==> config.mk <==
export PLATFORM = ihp-sg13g2
export DESIGN_NAME = control_word_executor
export DESIGN_NICKNAME = d
export VERILOG_FILES = /design/src/rtl/control_word_pkg.sv /design/src/rtl/register_file_16x16.sv /design/src/rtl/control_word_executor.sv
export SDC_FILE = /design/constraint.sdc
export NUM_CORES = 1
export LEC_CHECK = 0
export BUFFER_PORTS_ARGS = -buffer_cell sg13g2_buf_2
export CORE_UTILIZATION = 45
export CTS_CLUSTER_SIZE = 8
export DETAILED_ROUTE_END_ITERATION = 10
export PLACE_DENSITY = 0.67
export SYNTH_ARGS = -nofsm -noshare
export SYNTH_HDL_FRONTEND = slang
export SYNTH_HIERARCHICAL = 1
export SYNTH_SLANG_ARGS = --single-unit
==> constraint.sdc <==
create_clock -name clock -period 5.8 [get_ports clock]
set_clock_uncertainty 0.2 [all_clocks]
set_input_delay 1.16 -clock clock [delete_from_list [all_inputs] [get_ports clock]]
set_output_delay 1.16 -clock clock [all_outputs]
set_load 0.02 [all_outputs]
==> src/rtl/control_word_pkg.sv <==
`default_nettype none
// ============================================================================
// control_word_pkg
// Shared field layout, load-source codes and FSM encoding for the 55-bit
// ALU control word consumed by control_word_executor.
// Revision: 1.0
// ============================================================================
package control_word_pkg;

    localparam int CW_WIDTH      = 55;
    localparam int DATA_W        = 16;
    localparam int SEL_W         = 4;
    localparam int ALU_OP_W      = 4;
    localparam int LOAD_SRC_W    = 2;

    localparam int PC_INC_BIT    = 54;
    localparam int ALU_OP_LSB    = 50;
    localparam int A_ALTERN_LSB  = 34;
    localparam int B_ALTERN_LSB  = 18;
    localparam int A_SEL_LSB     = 14;
    localparam int B_SEL_LSB     = 10;
    localparam int A_SRC_BIT     = 9;
    localparam int B_SRC_BIT     = 8;
    localparam int OUT_SEL_LSB   = 4;
    localparam int LOAD_SRC_LSB  = 2;
    localparam int STORE_MEM_BIT = 1;
    localparam int STORE_STK_BIT = 0;

    localparam logic [LOAD_SRC_W-1:0] LOAD_NONE = 2'b00;
    localparam logic [LOAD_SRC_W-1:0] LOAD_ALU  = 2'b01;
    localparam logic [LOAD_SRC_W-1:0] LOAD_MEM  = 2'b10;
    localparam logic [LOAD_SRC_W-1:0] LOAD_STK  = 2'b11;

    typedef enum logic [1:0] {
        ST_IDLE   = 2'd0,
        ST_EXEC   = 2'd1,
        ST_ACCESS = 2'd2,
        ST_DONE   = 2'd3
    } exec_state_e;

    typedef struct packed {
        logic                  pc_inc;
        logic [ALU_OP_W-1:0]   alu_op;
        logic [DATA_W-1:0]     a_altern;
        logic [DATA_W-1:0]     b_altern;
        logic [SEL_W-1:0]      a_sel;
        logic [SEL_W-1:0]      b_sel;
        logic                  a_src;
        logic                  b_src;
        logic [SEL_W-1:0]      out_sel;
        logic [LOAD_SRC_W-1:0] load_src;
        logic                  store_mem;
        logic                  store_stk;
    } control_word_t;

    // A word may touch at most one port: store_mem, store_stk and a port load
    // are mutually exclusive.
    function automatic logic cw_is_illegal(input control_word_t cw);
        logic [1:0] n_access;
        n_access = {1'b0, cw.store_mem} + {1'b0, cw.store_stk} + {1'b0, cw.load_src[1]};
        return (n_access > 2'd1);
    endfunction

endpackage
`default_nettype wire

==> src/rtl/register_file_16x16.sv <==
`default_nettype none
// ============================================================================
// register_file_16x16
// Sixteen 16-bit general-purpose registers: two async read ports, one sync
// write port, asynchronous active-high reset.
// Revision: 1.0
// ============================================================================
module register_file_16x16 (
    input  logic        clock,
    input  logic        reset,
    input  logic [3:0]  rd_a_addr_i,
    output logic [15:0] rd_a_data_o,
    input  logic [3:0]  rd_b_addr_i,
    output logic [15:0] rd_b_data_o,
    input  logic        wr_en_i,
    input  logic [3:0]  wr_addr_i,
    input  logic [15:0] wr_data_i
);

    logic [15:0] regs_q [16];

    always_ff @(posedge clock or posedge reset) begin
        if (reset) begin
            for (int i = 0; i < 16; i++) begin
                regs_q[i] <= '0;
            end
        end else if (wr_en_i) begin
            regs_q[wr_addr_i] <= wr_data_i;
        end
    end

    assign rd_a_data_o = regs_q[rd_a_addr_i];
    assign rd_b_data_o = regs_q[rd_b_addr_i];

endmodule
`default_nettype wire

==> src/rtl/control_word_executor.sv <==
`default_nettype none
// ============================================================================
// control_word_executor
// Executes decoded 55-bit control words against the register file, external
// ALU and memory/stack ports. Optional ACCESS timeout: CONTROL_WORD_EXECUTOR_TIMEOUT_EN.
// Revision: 1.0
// ============================================================================
module control_word_executor
    import control_word_pkg::*;
(
    input  logic                clock,
    input  logic                reset,
    input  logic [CW_WIDTH-1:0] control_word,
    input  logic                control_word_valid,
    output logic                control_word_ready,
    output logic [DATA_W-1:0]   alu_a,
    output logic [DATA_W-1:0]   alu_b,
    output logic [ALU_OP_W-1:0] alu_op,
    input  logic [DATA_W-1:0]   alu_result,
    output logic                mem_req,
    output logic                mem_we,
    output logic [DATA_W-1:0]   mem_addr,
    output logic [DATA_W-1:0]   mem_wdata,
    input  logic [DATA_W-1:0]   mem_rdata,
    input  logic                mem_ack,
    output logic                stk_req,
    output logic                stk_we,
    output logic [DATA_W-1:0]   stk_addr,
    output logic [DATA_W-1:0]   stk_wdata,
    input  logic [DATA_W-1:0]   stk_rdata,
    input  logic                stk_ack,
    output logic                program_counter_increment,
    output logic                busy,
    output logic                error
);

    exec_state_e         state_q, state_d;
    control_word_t       word_q, word_d;
    control_word_t       cw_in;
    logic [DATA_W-1:0]   store_addr_q, store_addr_d;
    logic [DATA_W-1:0]   port_addr_q, port_addr_d;
    logic [DATA_W-1:0]   port_wdata_q, port_wdata_d;
    logic                mem_req_q, mem_req_d, mem_we_q, mem_we_d;
    logic                stk_req_q, stk_req_d, stk_we_q, stk_we_d;
    logic                error_q, error_d;

    logic [SEL_W-1:0]    rd_a_addr;
    logic [DATA_W-1:0]   rd_a_data, rd_b_data;
    logic                wr_en;
    logic [DATA_W-1:0]   wr_data;
    logic                is_exec, access_ack, word_illegal, needs_access;

`ifdef CONTROL_WORD_EXECUTOR_TIMEOUT_EN
    localparam logic [7:0] TIMEOUT_LAST = 8'd254;
    logic [7:0] tmo_cnt_q, tmo_cnt_d;
`endif

    assign cw_in = control_word;

    // In IDLE port A looks up R[out_sel] of the incoming word; nothing writes
    // the file between acceptance and EXEC, so this equals the EXEC-time value
    // and frees both ports for operands during EXEC.
    assign rd_a_addr = (state_q == ST_IDLE) ? cw_in.out_sel : word_q.a_sel;

    register_file_16x16 u_regfile (
        .clock       (clock),
        .reset       (reset),
        .rd_a_addr_i (rd_a_addr),
        .rd_a_data_o (rd_a_data),
        .rd_b_addr_i (word_q.b_sel),
        .rd_b_data_o (rd_b_data),
        .wr_en_i     (wr_en),
        .wr_addr_i   (word_q.out_sel),
        .wr_data_i   (wr_data)
    );

    assign is_exec      = (state_q == ST_EXEC);
    assign word_illegal = cw_is_illegal(word_q);
    assign needs_access = word_q.store_mem | word_q.store_stk | word_q.load_src[1];
    assign access_ack   = (mem_req_q & mem_ack) | (stk_req_q & stk_ack);

    assign alu_a  = is_exec ? (word_q.a_src ? word_q.a_altern : rd_a_data) : '0;
    assign alu_b  = is_exec ? (word_q.b_src ? word_q.b_altern : rd_b_data) : '0;
    assign alu_op = is_exec ? word_q.alu_op : '0;

    assign mem_req   = mem_req_q;
    assign mem_we    = mem_we_q;
    assign mem_addr  = mem_req_q ? port_addr_q  : '0;
    assign mem_wdata = mem_req_q ? port_wdata_q : '0;
    assign stk_req   = stk_req_q;
    assign stk_we    = stk_we_q;
    assign stk_addr  = stk_req_q ? port_addr_q  : '0;
    assign stk_wdata = stk_req_q ? port_wdata_q : '0;

    assign control_word_ready        = (state_q == ST_IDLE);
    assign busy                      = (state_q != ST_IDLE);
    assign program_counter_increment = (state_q == ST_DONE) && word_q.pc_inc;
    assign error                     = error_q;

    always_comb begin
        state_d      = state_q;
        word_d       = word_q;
        store_addr_d = store_addr_q;
        port_addr_d  = port_addr_q;
        port_wdata_d = port_wdata_q;
        mem_req_d    = mem_req_q;
        mem_we_d     = mem_we_q;
        stk_req_d    = stk_req_q;
        stk_we_d     = stk_we_q;
        error_d      = error_q;
        wr_en        = 1'b0;
        wr_data      = alu_result;
`ifdef CONTROL_WORD_EXECUTOR_TIMEOUT_EN
        tmo_cnt_d    = tmo_cnt_q;
`endif
        case (state_q)
            ST_IDLE: begin
                if (control_word_valid) begin
                    word_d       = cw_in;
                    store_addr_d = rd_a_data;
                    state_d      = ST_EXEC;
                end
            end
            ST_EXEC: begin
`ifdef CONTROL_WORD_EXECUTOR_TIMEOUT_EN
                tmo_cnt_d = '0;
`endif
                if (word_illegal) begin
                    error_d = 1'b1;
                    state_d = ST_DONE;
                end else begin
                    wr_en = (word_q.load_src == LOAD_ALU);
                    if (word_q.store_mem || word_q.store_stk) begin
                        port_addr_d  = store_addr_q;
                        port_wdata_d = alu_result;
                    end else begin
                        port_addr_d  = alu_result;
                        port_wdata_d = '0;
                    end
                    mem_req_d = word_q.store_mem || (word_q.load_src == LOAD_MEM);
                    mem_we_d  = word_q.store_mem;
                    stk_req_d = word_q.store_stk || (word_q.load_src == LOAD_STK);
                    stk_we_d  = word_q.store_stk;
                    state_d   = needs_access ? ST_ACCESS : ST_DONE;
                end
            end
            ST_ACCESS: begin
                if (access_ack) begin
                    wr_en        = word_q.load_src[1];
                    wr_data      = mem_req_q ? mem_rdata : stk_rdata;
                    mem_req_d    = 1'b0;
                    mem_we_d     = 1'b0;
                    stk_req_d    = 1'b0;
                    stk_we_d     = 1'b0;
                    port_addr_d  = '0;
                    port_wdata_d = '0;
                    state_d      = ST_DONE;
                end
`ifdef CONTROL_WORD_EXECUTOR_TIMEOUT_EN
                else if (tmo_cnt_q == TIMEOUT_LAST) begin
                    mem_req_d    = 1'b0;
                    mem_we_d     = 1'b0;
                    stk_req_d    = 1'b0;
                    stk_we_d     = 1'b0;
                    port_addr_d  = '0;
                    port_wdata_d = '0;
                    error_d      = 1'b1;
                    state_d      = ST_DONE;
                end else begin
                    tmo_cnt_d = tmo_cnt_q + 8'd1;
                end
`endif
            end
            ST_DONE: begin
                state_d = ST_IDLE;
            end
            default: begin
                state_d = ST_IDLE;
            end
        endcase
    end

    always_ff @(posedge clock or posedge reset) begin
        if (reset) begin
            state_q      <= ST_IDLE;
            word_q       <= '0;
            store_addr_q <= '0;
            port_addr_q  <= '0;
            port_wdata_q <= '0;
            mem_req_q    <= 1'b0;
            mem_we_q     <= 1'b0;
            stk_req_q    <= 1'b0;
            stk_we_q     <= 1'b0;
            error_q      <= 1'b0;
        end else begin
            state_q      <= state_d;
            word_q       <= word_d;
            store_addr_q <= store_addr_d;
            port_addr_q  <= port_addr_d;
            port_wdata_q <= port_wdata_d;
            mem_req_q    <= mem_req_d;
            mem_we_q     <= mem_we_d;
            stk_req_q    <= stk_req_d;
            stk_we_q     <= stk_we_d;
            error_q      <= error_d;
        end
    end

`ifdef CONTROL_WORD_EXECUTOR_TIMEOUT_EN
    always_ff @(posedge clock or posedge reset) begin
        if (reset) begin
            tmo_cnt_q <= '0;
        end else begin
            tmo_cnt_q <= tmo_cnt_d;
        end
    end
`endif

endmodule
`default_nettype wire
## Word level (Yosys, flattened, before mapping)

Index checks and enable logic that the tools add are counted.

| word-level totals | value |
|---|---|
| bits in registers | 366 |
| bits of input ports | 108 |
| output and inout port bits | 108 |
| word-level logic and storage cells | 119 |

| operators by class | value |
|---|---|
| $add $sub $neg | 2 |
| $lt $le $gt $ge | 5 |
| equality and inequality tests | 9 |
| mux-type cells | 46 |
| bitwise gates (word level) | 8 |
| reductions and logical operators | 12 |

Operators by type and width:

| operator | count |
|---|---|
| 16-bit 2-to-1 mux | 21 |
| 256-bit bitwise mux | 1 |
| 16-bit binary-select mux with 4-bit select | 2 |
| 16-bit demux with 4-bit select | 1 |
| 16-bit case mux with 2 select lines | 2 |
| 5-bit >= comparator, second input constant | 3 |
| 4-bit NOT with 5-bit output | 3 |
| 1-bit case mux with 2 select lines | 5 |
| 1-bit 2-to-1 mux | 9 |
| 2-bit == test, second input constant | 4 |
| 4-bit 2-to-1 mux | 2 |
| 2-bit case mux with 4 select lines | 1 |
| 2-bit != test, second input constant | 3 |
| 2-bit AND reduction | 3 |
| 5-bit by 1-bit < comparator with 1-bit output, second input constant | 1 |
| 2-bit by 1-bit == test with 1-bit output, second input constant | 2 |
| 2-bit 2-to-1 mux | 2 |
| 2-bit nonzero test | 2 |
| 1-bit logical OR | 3 |
| 1-bit bitwise OR | 3 |
| 3-bit AND reduction | 1 |
| 1-bit by 1-bit adder with 2-bit output | 1 |
| 2-bit by 1-bit adder with 2-bit output | 1 |
| 1-bit bitwise AND | 2 |
| 3 further kinds | 4 |

## Logic depth before layout (Yosys ltp)

Gate-level depths: netlist of run 1.

| logic depth | value |
|---|---|
| word-level depth | 8 |
| depth in mapped cells | 12 |
| mapped depth without buffers | 7 |

## Modules after synthesis

Netlist of run 1, hierarchy kept.

Modules (own cells, without submodules):

| module | times used | cells each | area an instance (um^2) | seq. area each (um^2) |
|---|---|---|---|---|
| register_file_16x16 | 1 | 877 | 24891.1 | 12541.1 |
| control_word_executor | 1 | 709 | 11838.2 | 5388.8 |

## Least setup slack after synthesis of run 1

OpenSTA, ideal clock, no wires.

| timing path | value |
|---|---|
| kind | input port to output port |
| from | input control_word[4] |
| to | output alu_a[10] |
| arrival | 2.159 ns |
| required time | 4.440 ns |
| setup slack | 2.281 ns |
| stages on the path | 8 |
| buffers on the path | 2 |
| path through | mux2_1 buf_4 buf_2 mux4_1 a22oi_1 nand2_1 nand2b_1 a21oi_1 |

| between the ends | value |
|---|---|
| longest elaborated chain between the ends | 7 |

Ends and longest elaborated chain:

| what | RTL line | RTL |
|---|---|---|
| start, declared | control_word_executor.sv:13 | `input logic [CW_WIDTH-1:0] control_word,` |
| 4-bit 2-to-1 mux | control_word_executor.sv:63 | `assign rd_a_addr = (state_q == ST_IDLE) ? cw_in.out_sel : word_q.a_sel;` |
| 4-bit NOT with 5-bit output (not written as such) | register_file_16x16.sv:32 | `assign rd_a_data_o = regs_q[rd_a_addr_i];` |
| 16-bit binary-select mux with 4-bit select | register_file_16x16.sv:32 |  |
| 16-bit 2-to-1 mux (not written as such) (2 in series) | register_file_16x16.sv:32 |  |
| via rd_a_data[10] | control_word_executor.sv:48 | `logic [DATA_W-1:0] rd_a_data, rd_b_data;` |
| 16-bit 2-to-1 mux (2 in series) | control_word_executor.sv:82 | `assign alu_a = is_exec ? (word_q.a_src ? word_q.a_altern : rd_a_data) : '0;` |
| end, declared | control_word_executor.sv:16 | `output logic [DATA_W-1:0] alu_a,` |

The timed path passes the listed nets, and every way through them passes these cells. The select of a mux whose other input is x is not followed.

## Worst setup path after layout of run 1

| timing path | value |
|---|---|
| from | input control_word[6] |
| to | output alu_a[5] |

| between the ends | value |
|---|---|
| longest elaborated chain between the ends | 7 |

Ends and longest elaborated chain:

| what | RTL line | RTL |
|---|---|---|
| 4-bit 2-to-1 mux | control_word_executor.sv:63 |  |
| via rd_a_addr[2] | control_word_executor.sv:47 | `logic [SEL_W-1:0] rd_a_addr;` |
| 4-bit NOT with 5-bit output (not written as such) | register_file_16x16.sv:32 |  |
| 16-bit binary-select mux with 4-bit select | register_file_16x16.sv:32 |  |
| 16-bit 2-to-1 mux (not written as such) (2 in series) | register_file_16x16.sv:32 |  |
| via rd_a_data[5] | control_word_executor.sv:48 |  |
| 16-bit 2-to-1 mux (2 in series) | control_word_executor.sv:82 |  |

The timed path passes the listed nets, and every way through them passes these cells. The select of a mux whose other input is x is not followed.

==> results of run 1 <==
==> state kept, by name (all words and copies together) (netlist names), 2 cells and up <==
name,count
store_addr_q,16
u_regfile/regs_q,256
state_q,2
word_q,55
port_wdata_q,16
port_addr_q,16
==> layer usage <==
layer / routed length, um / part of all wire / track usage
Metal2: 42500 / 0.51 / 0.253
Metal3: 37900 / 0.45 / 0.165
Metal4: 3790 / 0.045 / 0.00696
Metal5: 24 / 0.00028 / 0
==> cell usage in the layout, fill, tap and decap left out, types with 7 or more instances in the layout <==
master    instances
a21o_1            7
buf_16           57
buf_2           216
nor3_1           20
nand3b_1         11
a221oi_1         10
o21ai_1          38
buf_1           256
inv_1            16
nand3_1          20
mux2_2           12
and2_1           80
a21oi_1          63
dfrbpq_1        366
nand2b_1         35
nor2_1           40
nor2b_1          19
mux4_1          128
nand2_1         109
a22oi_1          84
mux2_1          335
==> worst paths after layout <==
check                           slack, ns  cells after the start                     to             from
worst max-delay path                 1.39                     10               alu_a[5]  control_word[6]
min in group asynchronous            0.98                      2  u_regfile/regs_q[202]            reset
max in group asynchronous            2.99                      8   u_regfile/regs_q[68]            reset
worst max register to register       2.67                      8  u_regfile/regs_q[100]       state_q[1]
worst min register to register        0.1                      2        port_wdata_q[3]  port_wdata_q[3]
worst min-delay path                  0.1                      2        port_wdata_q[3]  port_wdata_q[3]
==> final cells by class <==
class | instances | area (um^2) | share of cell area
timing repair buffer | 472 | 3820 | 0.0938
clock inverter | 1 | 7.26 | 0.000178
inverter | 18 | 102 | 0.00250
multi-input combinational | 1027 | 16300 | 0.400
sequential | 366 | 17900 | 0.440
clock buffer | 57 | 2590 | 0.0635
==> through the flow <==
step	total power, W	hold WS (ns)	setup WS (ns)	utilization	instance area, um^2
final	0.0115	0.0996	1.39	0.504	40700
after global routing	0.0120	0.118	1.31	0.504	40700
after CTS	0.0115	0.101	1.43	0.504	40700
after detailed placement	0.00932	0.0934	1.43	0.472	38100
after global placement	0.00925	0.0933	1.46	0.472	38100
after floorplan	0.00836	0.0736	2.04	-	36700
==> power by group <==
part           total (W)  internal [W]  switching [W]
clock network    0.00219       0.00143       0.000754
registers        0.00528       0.00474       0.000541
logic            0.00408       0.00222        0.00187
==> kinds of logic after synthesis <==
family	after synthesis	share of synthesized area
xor gates and xnor gates	1	0.000395
buffers and inverters	193	0.0690
AOI/OAI and AO/OA	204	0.0569
muxes	475	0.305
DFF	366	0.488
and+or+nand+nor	347	0.0808
==> worst max-delay path, stage by stage <==
cell      delay (ns)
buf_2           0.06
mux2_1          0.28
buf_1           0.29
buf_1           0.33
mux4_1          0.31
a22oi_1         0.09
nand2_1         0.23
nand2b_1        0.09
a21oi_1         0.09
buf_2           0.11
==> results_dict.tcl, run 1 <==
set metrics [dict create \
    ys.flop_type "dfrbpq_1" \
    nWellTaps 0 \
    synthesis.nets 1694 \
    synth_common_cells "366 x dfrbpq_1, 335 x mux2_1, 128 x mux4_1, 109 x nand2_1, 84 x a22oi_1" \
    die_area_um2 103000 \
    area_delta_synth_final_pct 10.8 \
    crit_fanout 8 \
    cts_hold_buf 0 \
    slew_headroom 0.690 \
    post_cts_resized 0 \
    irDropWorstVdd_mv 5.46 \
    dr.pass1.iters 4 \
    status "finished, final reports clean" \
    max_freq_ghz 0.227 \
    yosys-top-cells-area "dfrbpq_1 49%, mux2_1 17%, mux4_1 13%, buf_8 2.6%, a22oi_1 2.5%" \
    fin_setup_tns_ns 0 \
    cts.htree.levels 3 \
    coreArea_um2 80800 \
    drv_cap 0 \
    cts_tree "done" \
    drt_iter0_drc 973 \
    fin_cells 1941 \
    ys_seq_area_frac 0.488 \
    dp_hpwl_um 66000 \
    yosysMostFrequentCell "dfrbpq_1" \
    critPathKind "input pin to primary output" \
    rsz0062_at_grt "no" \
    cts_buffers 55 \
    via_count 14446 \
    fp.dieH_um 321 \
    timing.final.crit_share 0.760 \
    clock_latency_ns 0.28 \
    yosysWarningCount 4 \
    cp-end-kind "primary output" \
    avgSynthCellArea_um2 23.2 \
    initial_core_util 0.454 \
    num-fill-cells 4283 \
    io_pins 216 \
    dpl.cell_count 1883 \
    drive_gt1_frac 0.154 \
    diodes 0 \
    overflow 0 \
    power.density_nw_per_um2 284 \
    p_leak_nw 2800 \
    clk_pin_slew_ns 0.03 \
    final_max_slew_viol_count 0 \
    io_buffers 215 \
    cts_root_buf "buf_16" \
    ant_nets 0 \
    rows 75 \
    grt_pass1_wl_um 122000 \
    startpoint_type "input pin" \
    gr-usage-all-layers 0.104 \
    grt_max_degree 9 \
    avgRoutedWirePerCell_um 43.4 \
    synth.largest_area_cell "dfrbpq_1" \
    cts.sinks 366 \
    die_x_um 321 \
    synthesis.area_um2 36700 \
    yosysUniqueCellTypes 33 \
    postCtsSetupRepairBufs 0 \
    avgViaCountPerCell 7.44 \
    min_period_ns 4.41 \
    synth_top_cell_area_share 0.488 \
    holdCritPathClass "flip-flop to flip-flop" \
    crit_required_ns 4.44 \
    place.gp.congestion 0.483 \
    antenna_found_initial 0 \
    nets 2048 \
    grt_pass1_vias 14902 \
    synth_cells 1586 \
    drv_fanout 0 \
    tightestPinTransition_ns 0.777 \
    clk_path_buf_depth 3 \
    setup_viol 0 \
    routed_wl_um 84200 \
    synth-seq-cells 366 \
    remaining_drc_errors 0 \
    arrival_ns 3.05 \
    finalHoldViolCount 0 \
]
Power figures use the tool's default switching activity.
==> run 2, diff against run 1 <==
==> constraint.sdc (replaced) <==
create_clock -name clock -period 3.8 [get_ports clock]
set_clock_uncertainty 0.2 [all_clocks]
set_input_delay 0.76 -clock clock [delete_from_list [all_inputs] [get_ports clock]]
set_output_delay 0.76 -clock clock [all_outputs]
set_load 0.02 [all_outputs]
==> run 2 against run 1 <==
Flip-flop and latch count unchanged. First-iteration DRC count shrank 0.92%. Cell count up 0.98%. Global-route usage is 0.14 points higher. Non-clock buffer count increased by 19. Sequential share of layout area is 0.25 points lower. Utilization increased by 0.29 points. Total power up 53%. Clock-buffer cell count is the same. Highest routed layer unchanged.
==> results_dict.tcl, run 2 (same netlist as run 1, synthesis figures left out) <==
set metrics [dict create \
    status "finished, final reports clean" \
    fin_setup_tns_ns 0 \
    grt_max_degree 9 \
    finalHoldViolCount 0 \
    final_max_slew_viol_count 0 \
    diodes 0 \
    critPathKind "flip-flop to primary output" \
    rows 75 \
    place.gp.congestion 0.493 \
    routed_wl_um 84800 \
    power.density_nw_per_um2 433 \
    cts_root_buf "buf_16" \
    drv_cap 0 \
    cp-end-kind "primary output" \
    startpoint_type "flip-flop" \
    cts_hold_buf 0 \
    area_delta_synth_final_pct 11.5 \
    crit_required_ns 2.84 \
    io_pins 216 \
    coreArea_um2 80800 \
    total_power_w 0.0177 \
    overflow 0 \
    regMostFlops "u_regfile/regs_q" \
    placed_cell_area_um2 38400 \
    initial_core_util 0.454 \
    final-seq-area_um2 17900 \
    avgViaCountPerCell 7.41 \
    grt_pass1_wl_um 123000 \
    postCtsSetupRepairBufs 0 \
    antenna_found_initial 0 \
    final_cell_mix "366 x dfrbpq_1, 335 x mux2_1, 247 x buf_1" \
    nWellTaps 0 \
    cp_slowest_cell "mux2_1" \
    holdCritPathClass "flip-flop to flip-flop" \
    die_area_um2 103000 \
    max_freq_ghz 0.293 \
    largest_reg_flops 256 \
    gr-usage-all-layers 0.105 \
    critical-path-max-stage-delay_ns 0.33 \
    cts.htree.levels 3 \
    top_regs "u_regfile/regs_q x256, word_q x55" \
    dr.pass1.iters 5 \
    arrival_ns 2.45 \
    fin_worst_hold_slack_ns 0.106 \
    avgRoutedWirePerCell_um 43.3 \
    drt_iter0_drc 964 \
    mostFrequentLayoutCell "dfrbpq_1" \
    setup_viol 0 \
    clock_latency_ns 0.28 \
    fin_util 0.507 \
    ant_nets 0 \
    die_x_um 321 \
    multi_input_area_um2 16300 \
    min_period_ns 3.41 \
    fin_area_um2 40900 \
    clk_pin_slew_ns 0.02 \
    remaining_drc_errors 0 \
    nets 2067 \
    r2r_slack_ns 1.21 \
    clk_path_buf_depth 3 \
    io_buffers 215 \
    dp_hpwl_um 66100 \
    cpMostUsedCell "buf_2" \
    tightestPinTransition_ns 0.698 \
    drv_fanout 0 \
    slew_headroom 0.722 \
    irDropWorstVdd_mv 7.86 \
    cts_buffers 55 \
    num-fill-cells 4236 \
    crit_chain "nor2_2 -> mux2_1 -> buf_1 -> buf_2 -> mux4_1 -> a22oi_1 -> nand2_1 -> nand2b_1 -> a21oi_1 -> buf_2" \
    fp.dieH_um 321 \
    rsz0062_at_grt "no" \
    cts_tree "done" \
    cts.sinks 366 \
    drive_gt1_frac 0.167 \
    via_count 14525 \
    post_cts_resized 0 \
    grt_pass1_vias 14956 \
    timing.final.crit_share 0.897 \
    crit_fanout 8 \
    p_leak_nw 2800 \
]
==> run 2: cell count changes in the layout (fill, tap and decap cells not counted) <==
cell,before,now
buf_1,256,247
buf_2,216,239
buf_4,0,3
buf_8,0,2
==> run 2: report_power, final <==
group	internal (W)	switching [W]
clock network	0.00218	0.00116
registers	0.00723	0.000820
logic	0.00342	0.00290
==> run 2: metrics by stage <==
| stage | setup slack (ns) | std cells |
|---|---|---|
| detailed placement | 0.459 | 1902 |
| CTS | 0.347 | 1960 |
| global placement | 0.521 | 1902 |
| floorplan | 0.443 | 1586 |
| finish | 0.392 | 1960 |
| global route | 0.180 | 1960 |
==> run 2: cell type report <==
class                      count  share of cell area
sequential                   366               0.438
multi-input combinational   1027               0.397
timing repair buffer         491              0.0989
clock buffer                  57              0.0631
inverter                      18             0.00248
clock inverter                 1            0.000177
==> run 2: routing by layer <==
metal / GRT usage / up-vias / share of wire / wire (um)
Metal4: 0.00381 / 13 / 0.037 / 3120
Metal5: 0 / - / 0.00035 / 30
Metal2: 0.259 / 7107 / 0.51 / 43100
Metal1: - / 6987 / - / -
Metal3: 0.168 / 418 / 0.45 / 38500
==> run 2: path summary, 6_finish.rpt <==
check	end	depth (start not counted)	startpoint
worst min register to register	port_wdata_q[15]	2	port_wdata_q[15]
worst min-delay path	port_wdata_q[15]	2	port_wdata_q[15]
min in group asynchronous	store_addr_q[6]	2	reset
max in group asynchronous	u_regfile/regs_q[136]	6	reset
worst max-delay path	alu_a[2]	10	state_q[1]
worst max register to register	u_regfile/regs_q[40]	8	state_q[0]
==> run 2: worst max-delay path: cells and delay by family, from the launching register on <==
family	cells	cell delay (ns)
buffers and inverters	3	0.51
AOI/OAI and AO/OA	2	0.19
DFF	1	0.23
muxes	2	0.59
and+or+nand+nor	3	0.63
==> run 3, diff against run 2 <==
--- a/config.mk
+++ b/config.mk
@@ -5,11 +5,13 @@
 export SDC_FILE = /design/constraint.sdc
 export NUM_CORES = 1
 export LEC_CHECK = 0
+export ABC_AREA = 1
 export BUFFER_PORTS_ARGS = -buffer_cell sg13g2_buf_2
 export CORE_UTILIZATION = 45
+export CTS_CLUSTER_DIAMETER = 100
 export CTS_CLUSTER_SIZE = 8
 export DETAILED_ROUTE_END_ITERATION = 10
-export PLACE_DENSITY = 0.67
+export PLACE_DENSITY = 0.66
 export SYNTH_ARGS = -nofsm -noshare
 export SYNTH_HDL_FRONTEND = slang
 export SYNTH_HIERARCHICAL = 1
==> run 3 against run 2 <==
Global-route usage rose by 0.52 points. Worst hold slack lost 0.020 ns. Clock-buffer cell count unchanged. Via count grew 46%. Register-to-register slack improved by 0.14 ns. First-iteration DRC count rose by 59%. Wire length up 19%. Design area up 9.4%. Setup slack worse by 0.17 ns. Area after synthesis up 14%. Largest power group unchanged.
==> results_dict.tcl, run 3 <==
set metrics [dict create \
    status "finished, final reports clean" \
    ys.flop_type "dfrbpq_1" \
    routed_wl_um 101000 \
    diodes 0 \
    synth.largest_area_cell "dfrbpq_1" \
    crit_fanout 8 \
    holdCritPathClass "flip-flop to flip-flop" \
    drive_gt1_frac 0.108 \
    synth-seq-cells 366 \
    cts.sinks 366 \
    yosysUniqueCellTypes 25 \
    avgViaCountPerCell 6.17 \
    dp_hpwl_um 79900 \
    avgSynthCellArea_um2 13.8 \
    yosysWarningCount 4 \
    clock_latency_ns 0.29 \
    top_regs "u_regfile/regs_q x256, word_q x55" \
    cp_num_cells 17 \
    cts_root_buf "buf_16" \
    fin_area_um2 44800 \
    nWellTaps 0 \
    drv_fanout 0 \
    io_buffers 215 \
    cpMostUsedCell "buf_2" \
    slew_headroom 0.772 \
    yosys-top-cells-area "dfrbpq_1 43%, nand2_1 16%, nand3_1 9.2%, o21ai_1 7.3%, buf_8 5.2%" \
    synth_common_cells "916 x nand2_1, 423 x nand3_1, 366 x dfrbpq_1, 335 x o21ai_1, 321 x inv_1" \
    rr_worst_depth 16 \
    regMostFlops "u_regfile/regs_q" \
    io_pins 216 \
    die_x_um 340 \
    clk_path_buf_depth 3 \
    mostFrequentLayoutCell "nand2_1" \
    ant_nets 0 \
    critical-path-max-stage-delay_ns 0.23 \
    reg2reg_to "store_addr_q[1]" \
    hold_depth 1 \
    cts_buffers 55 \
    drt_iter0_drc 1533 \
    avgRoutedWirePerCell_um 29.2 \
    overflow 0 \
    synth_cells 3030 \
    critPathCapture "alu_a[1]" \
    tightestPinTransition_ns 0.572 \
    timing.final.crit_share 0.941 \
    cts.htree.levels 3 \
    crit_family "buffers and inverters" \
    synth_top_cell_area_share 0.429 \
    finalHoldViolCount 0 \
    die_area_um2 115000 \
    rows 80 \
    synthesis.nets 3138 \
    p_leak_nw 3160 \
    grt_pass1_wl_um 149000 \
    place.gp.congestion 0.560 \
    drv_cap 0 \
    final_max_slew_viol_count 0 \
    critPathKind "input pin to primary output" \
    cp_slowest_cell "buf_2" \
    critPathBufInv 9 \
    arrival_ns 2.62 \
    cp-end-kind "primary output" \
    startpoint_type "input pin" \
    ys_seq_area_frac 0.429 \
    critPathLaunch "control_word[6]" \
    min_period_ns 3.58 \
    gr-usage-all-layers 0.111 \
    fp.dieH_um 340 \
    r2r_start "state_q[0]" \
    synthesis.area_um2 41800 \
    largest_reg_flops 256 \
    clk_pin_slew_ns 0.02 \
    grt_pass1_vias 20721 \
    initial_core_util 0.454 \
    irDropWorstVdd_mv 23.0 \
    crit_chain "buf_2 -> inv_1 -> a21oi_1 -> buf_2 -> buf_8 -> buf_2 -> buf_16 -> buf_1 -> nor2_1 -> nor2_1 -> nand2_1 -> nand3_1 -> nand3_1 -> nand2_1 -> inv_1 -> a21oi_1 -> buf_2" \
    placed_cell_area_um2 42200 \
    setup_viol 0 \
    dr.pass1.iters 5 \
    fin_setup_tns_ns 0 \
    r2r_slack_ns 1.35 \
    crit_required_ns 2.84 \
    remaining_drc_errors 0 \
    area_delta_synth_final_pct 7.20 \
    max_freq_ghz 0.280 \
    nets 3557 \
    postCtsSetupRepairBufs 0 \
    antenna_found_initial 0 \
    grt_max_degree 9 \
    yosysMostFrequentCell "nand2_1" \
    cts_tree "done" \
    rsz0062_at_grt "no" \
    final_cell_mix "916 x nand2_1, 423 x nand3_1, 373 x buf_1" \
    coreArea_um2 92000 \
    via_count 21277 \
    power.density_nw_per_um2 438 \
]
## run 3: cell types whose count changed in the layout (fill, tap and decap cells not counted), sizes merged, moves of 10 or more
| cell | change |
|---|---|
| mux4 | -128 |
| o21ai | +297 |
| nor2b | -18 |
| a22oi | -84 |
| nand3 | +403 |
| a221oi | -10 |
| nand2 | +858 |
| and2 | -80 |
| buf | +119 |
| a21oi | +12 |
| inv | +321 |
| mux2 | -307 |
| nand2b | +20 |
| nor2 | +108 |
## run 3: metal layers
| metal | wire, um | up-vias | global-route usage |
|---|---|---|---|
| Metal1 | - | 10686 | - |
| Metal3 | 49700 | 652 | 0.196 |
| Metal4 | 4770 | 19 | 0.00205 |
| Metal2 | 46300 | 9920 | 0.249 |
| Metal5 | 176 | - | 0.000236 |
## run 3: area by class of cell
type	instances	area [um^2]
Clock inverter	2	10.9
Timing Repair Buffer	610	4940
Inverter	338	1880
Fill cell	5541	47200
Clock buffer	57	2590
Multi-Input combinational cell	2078	17400
Sequential cell	366	17900
## run 3: metrics by stage
stage          hold WS, ns  setup WS [ns]  utilization  instances  power (W)
2_1_floorplan       0.0660          0.443            -       3030     0.0142
3_3_place_gp        0.0744          0.390        0.458       3391     0.0161
3_5_place_dp        0.0774         0.0980        0.458       3392     0.0161
4_1_cts             0.0892         0.0879        0.487       3451     0.0195
5_1_grt             0.0978         0.0323        0.487       3451     0.0207
6_report            0.0861          0.223        0.487       3451     0.0196
## run 3: worst min path at each step
stage,slack (ns),end,from
detailed placement,0.08,error,error
floorplan,0.07,u_regfile/regs_q[26],u_regfile/regs_q[26]
finish,0.09,error,error
CTS,0.09,error,error
global route,0.1,u_regfile/regs_q[191],u_regfile/regs_q[191]
global placement,0.07,error,error
## run 3: cells by family (layout without fill, tap and decap cells)
kind of cell           after synthesis  in the layout  share of synthesized area
AND/OR/NAND/NOR                   1626           1626                      0.311
buffers and inverters              586           1007                      0.154
AO/OA/AOI/OAI                      412            412                     0.0895
multiplexers                        40             40                     0.0174
flip-flops                         366            366                      0.429
## run 3: repair_timing
item                       CTS  global route
setup endpoints to repair    0             7
resized for setup            0             1
hold buffers                 0             0
hold endpoints to repair     0             0
## run 3: worst register-to-register path: stages (launching register included)
cell,delay (ns)
dfrbpq_1,0.21
nor2_1,0.19
nor2_1,0.07
a21oi_1,0.20
buf_2,0.23
buf_8,0.13
buf_2,0.18
buf_16,0.12
buf_1,0.14
nor2_1,0.07
nor2_1,0.06
nand2_1,0.06
nand3_1,0.05
nand3_1,0.09
nand2_1,0.10
inv_1,0.13
o21ai_1,0.10
## run 3: power breakdown
group	total, W	switching (W)	internal [W]
sequential	0.00817	0.000719	0.00745
clock	0.00335	0.00116	0.00218
combinational	0.00812	0.00535	0.00277
total	0.0196	0.00723	0.0124
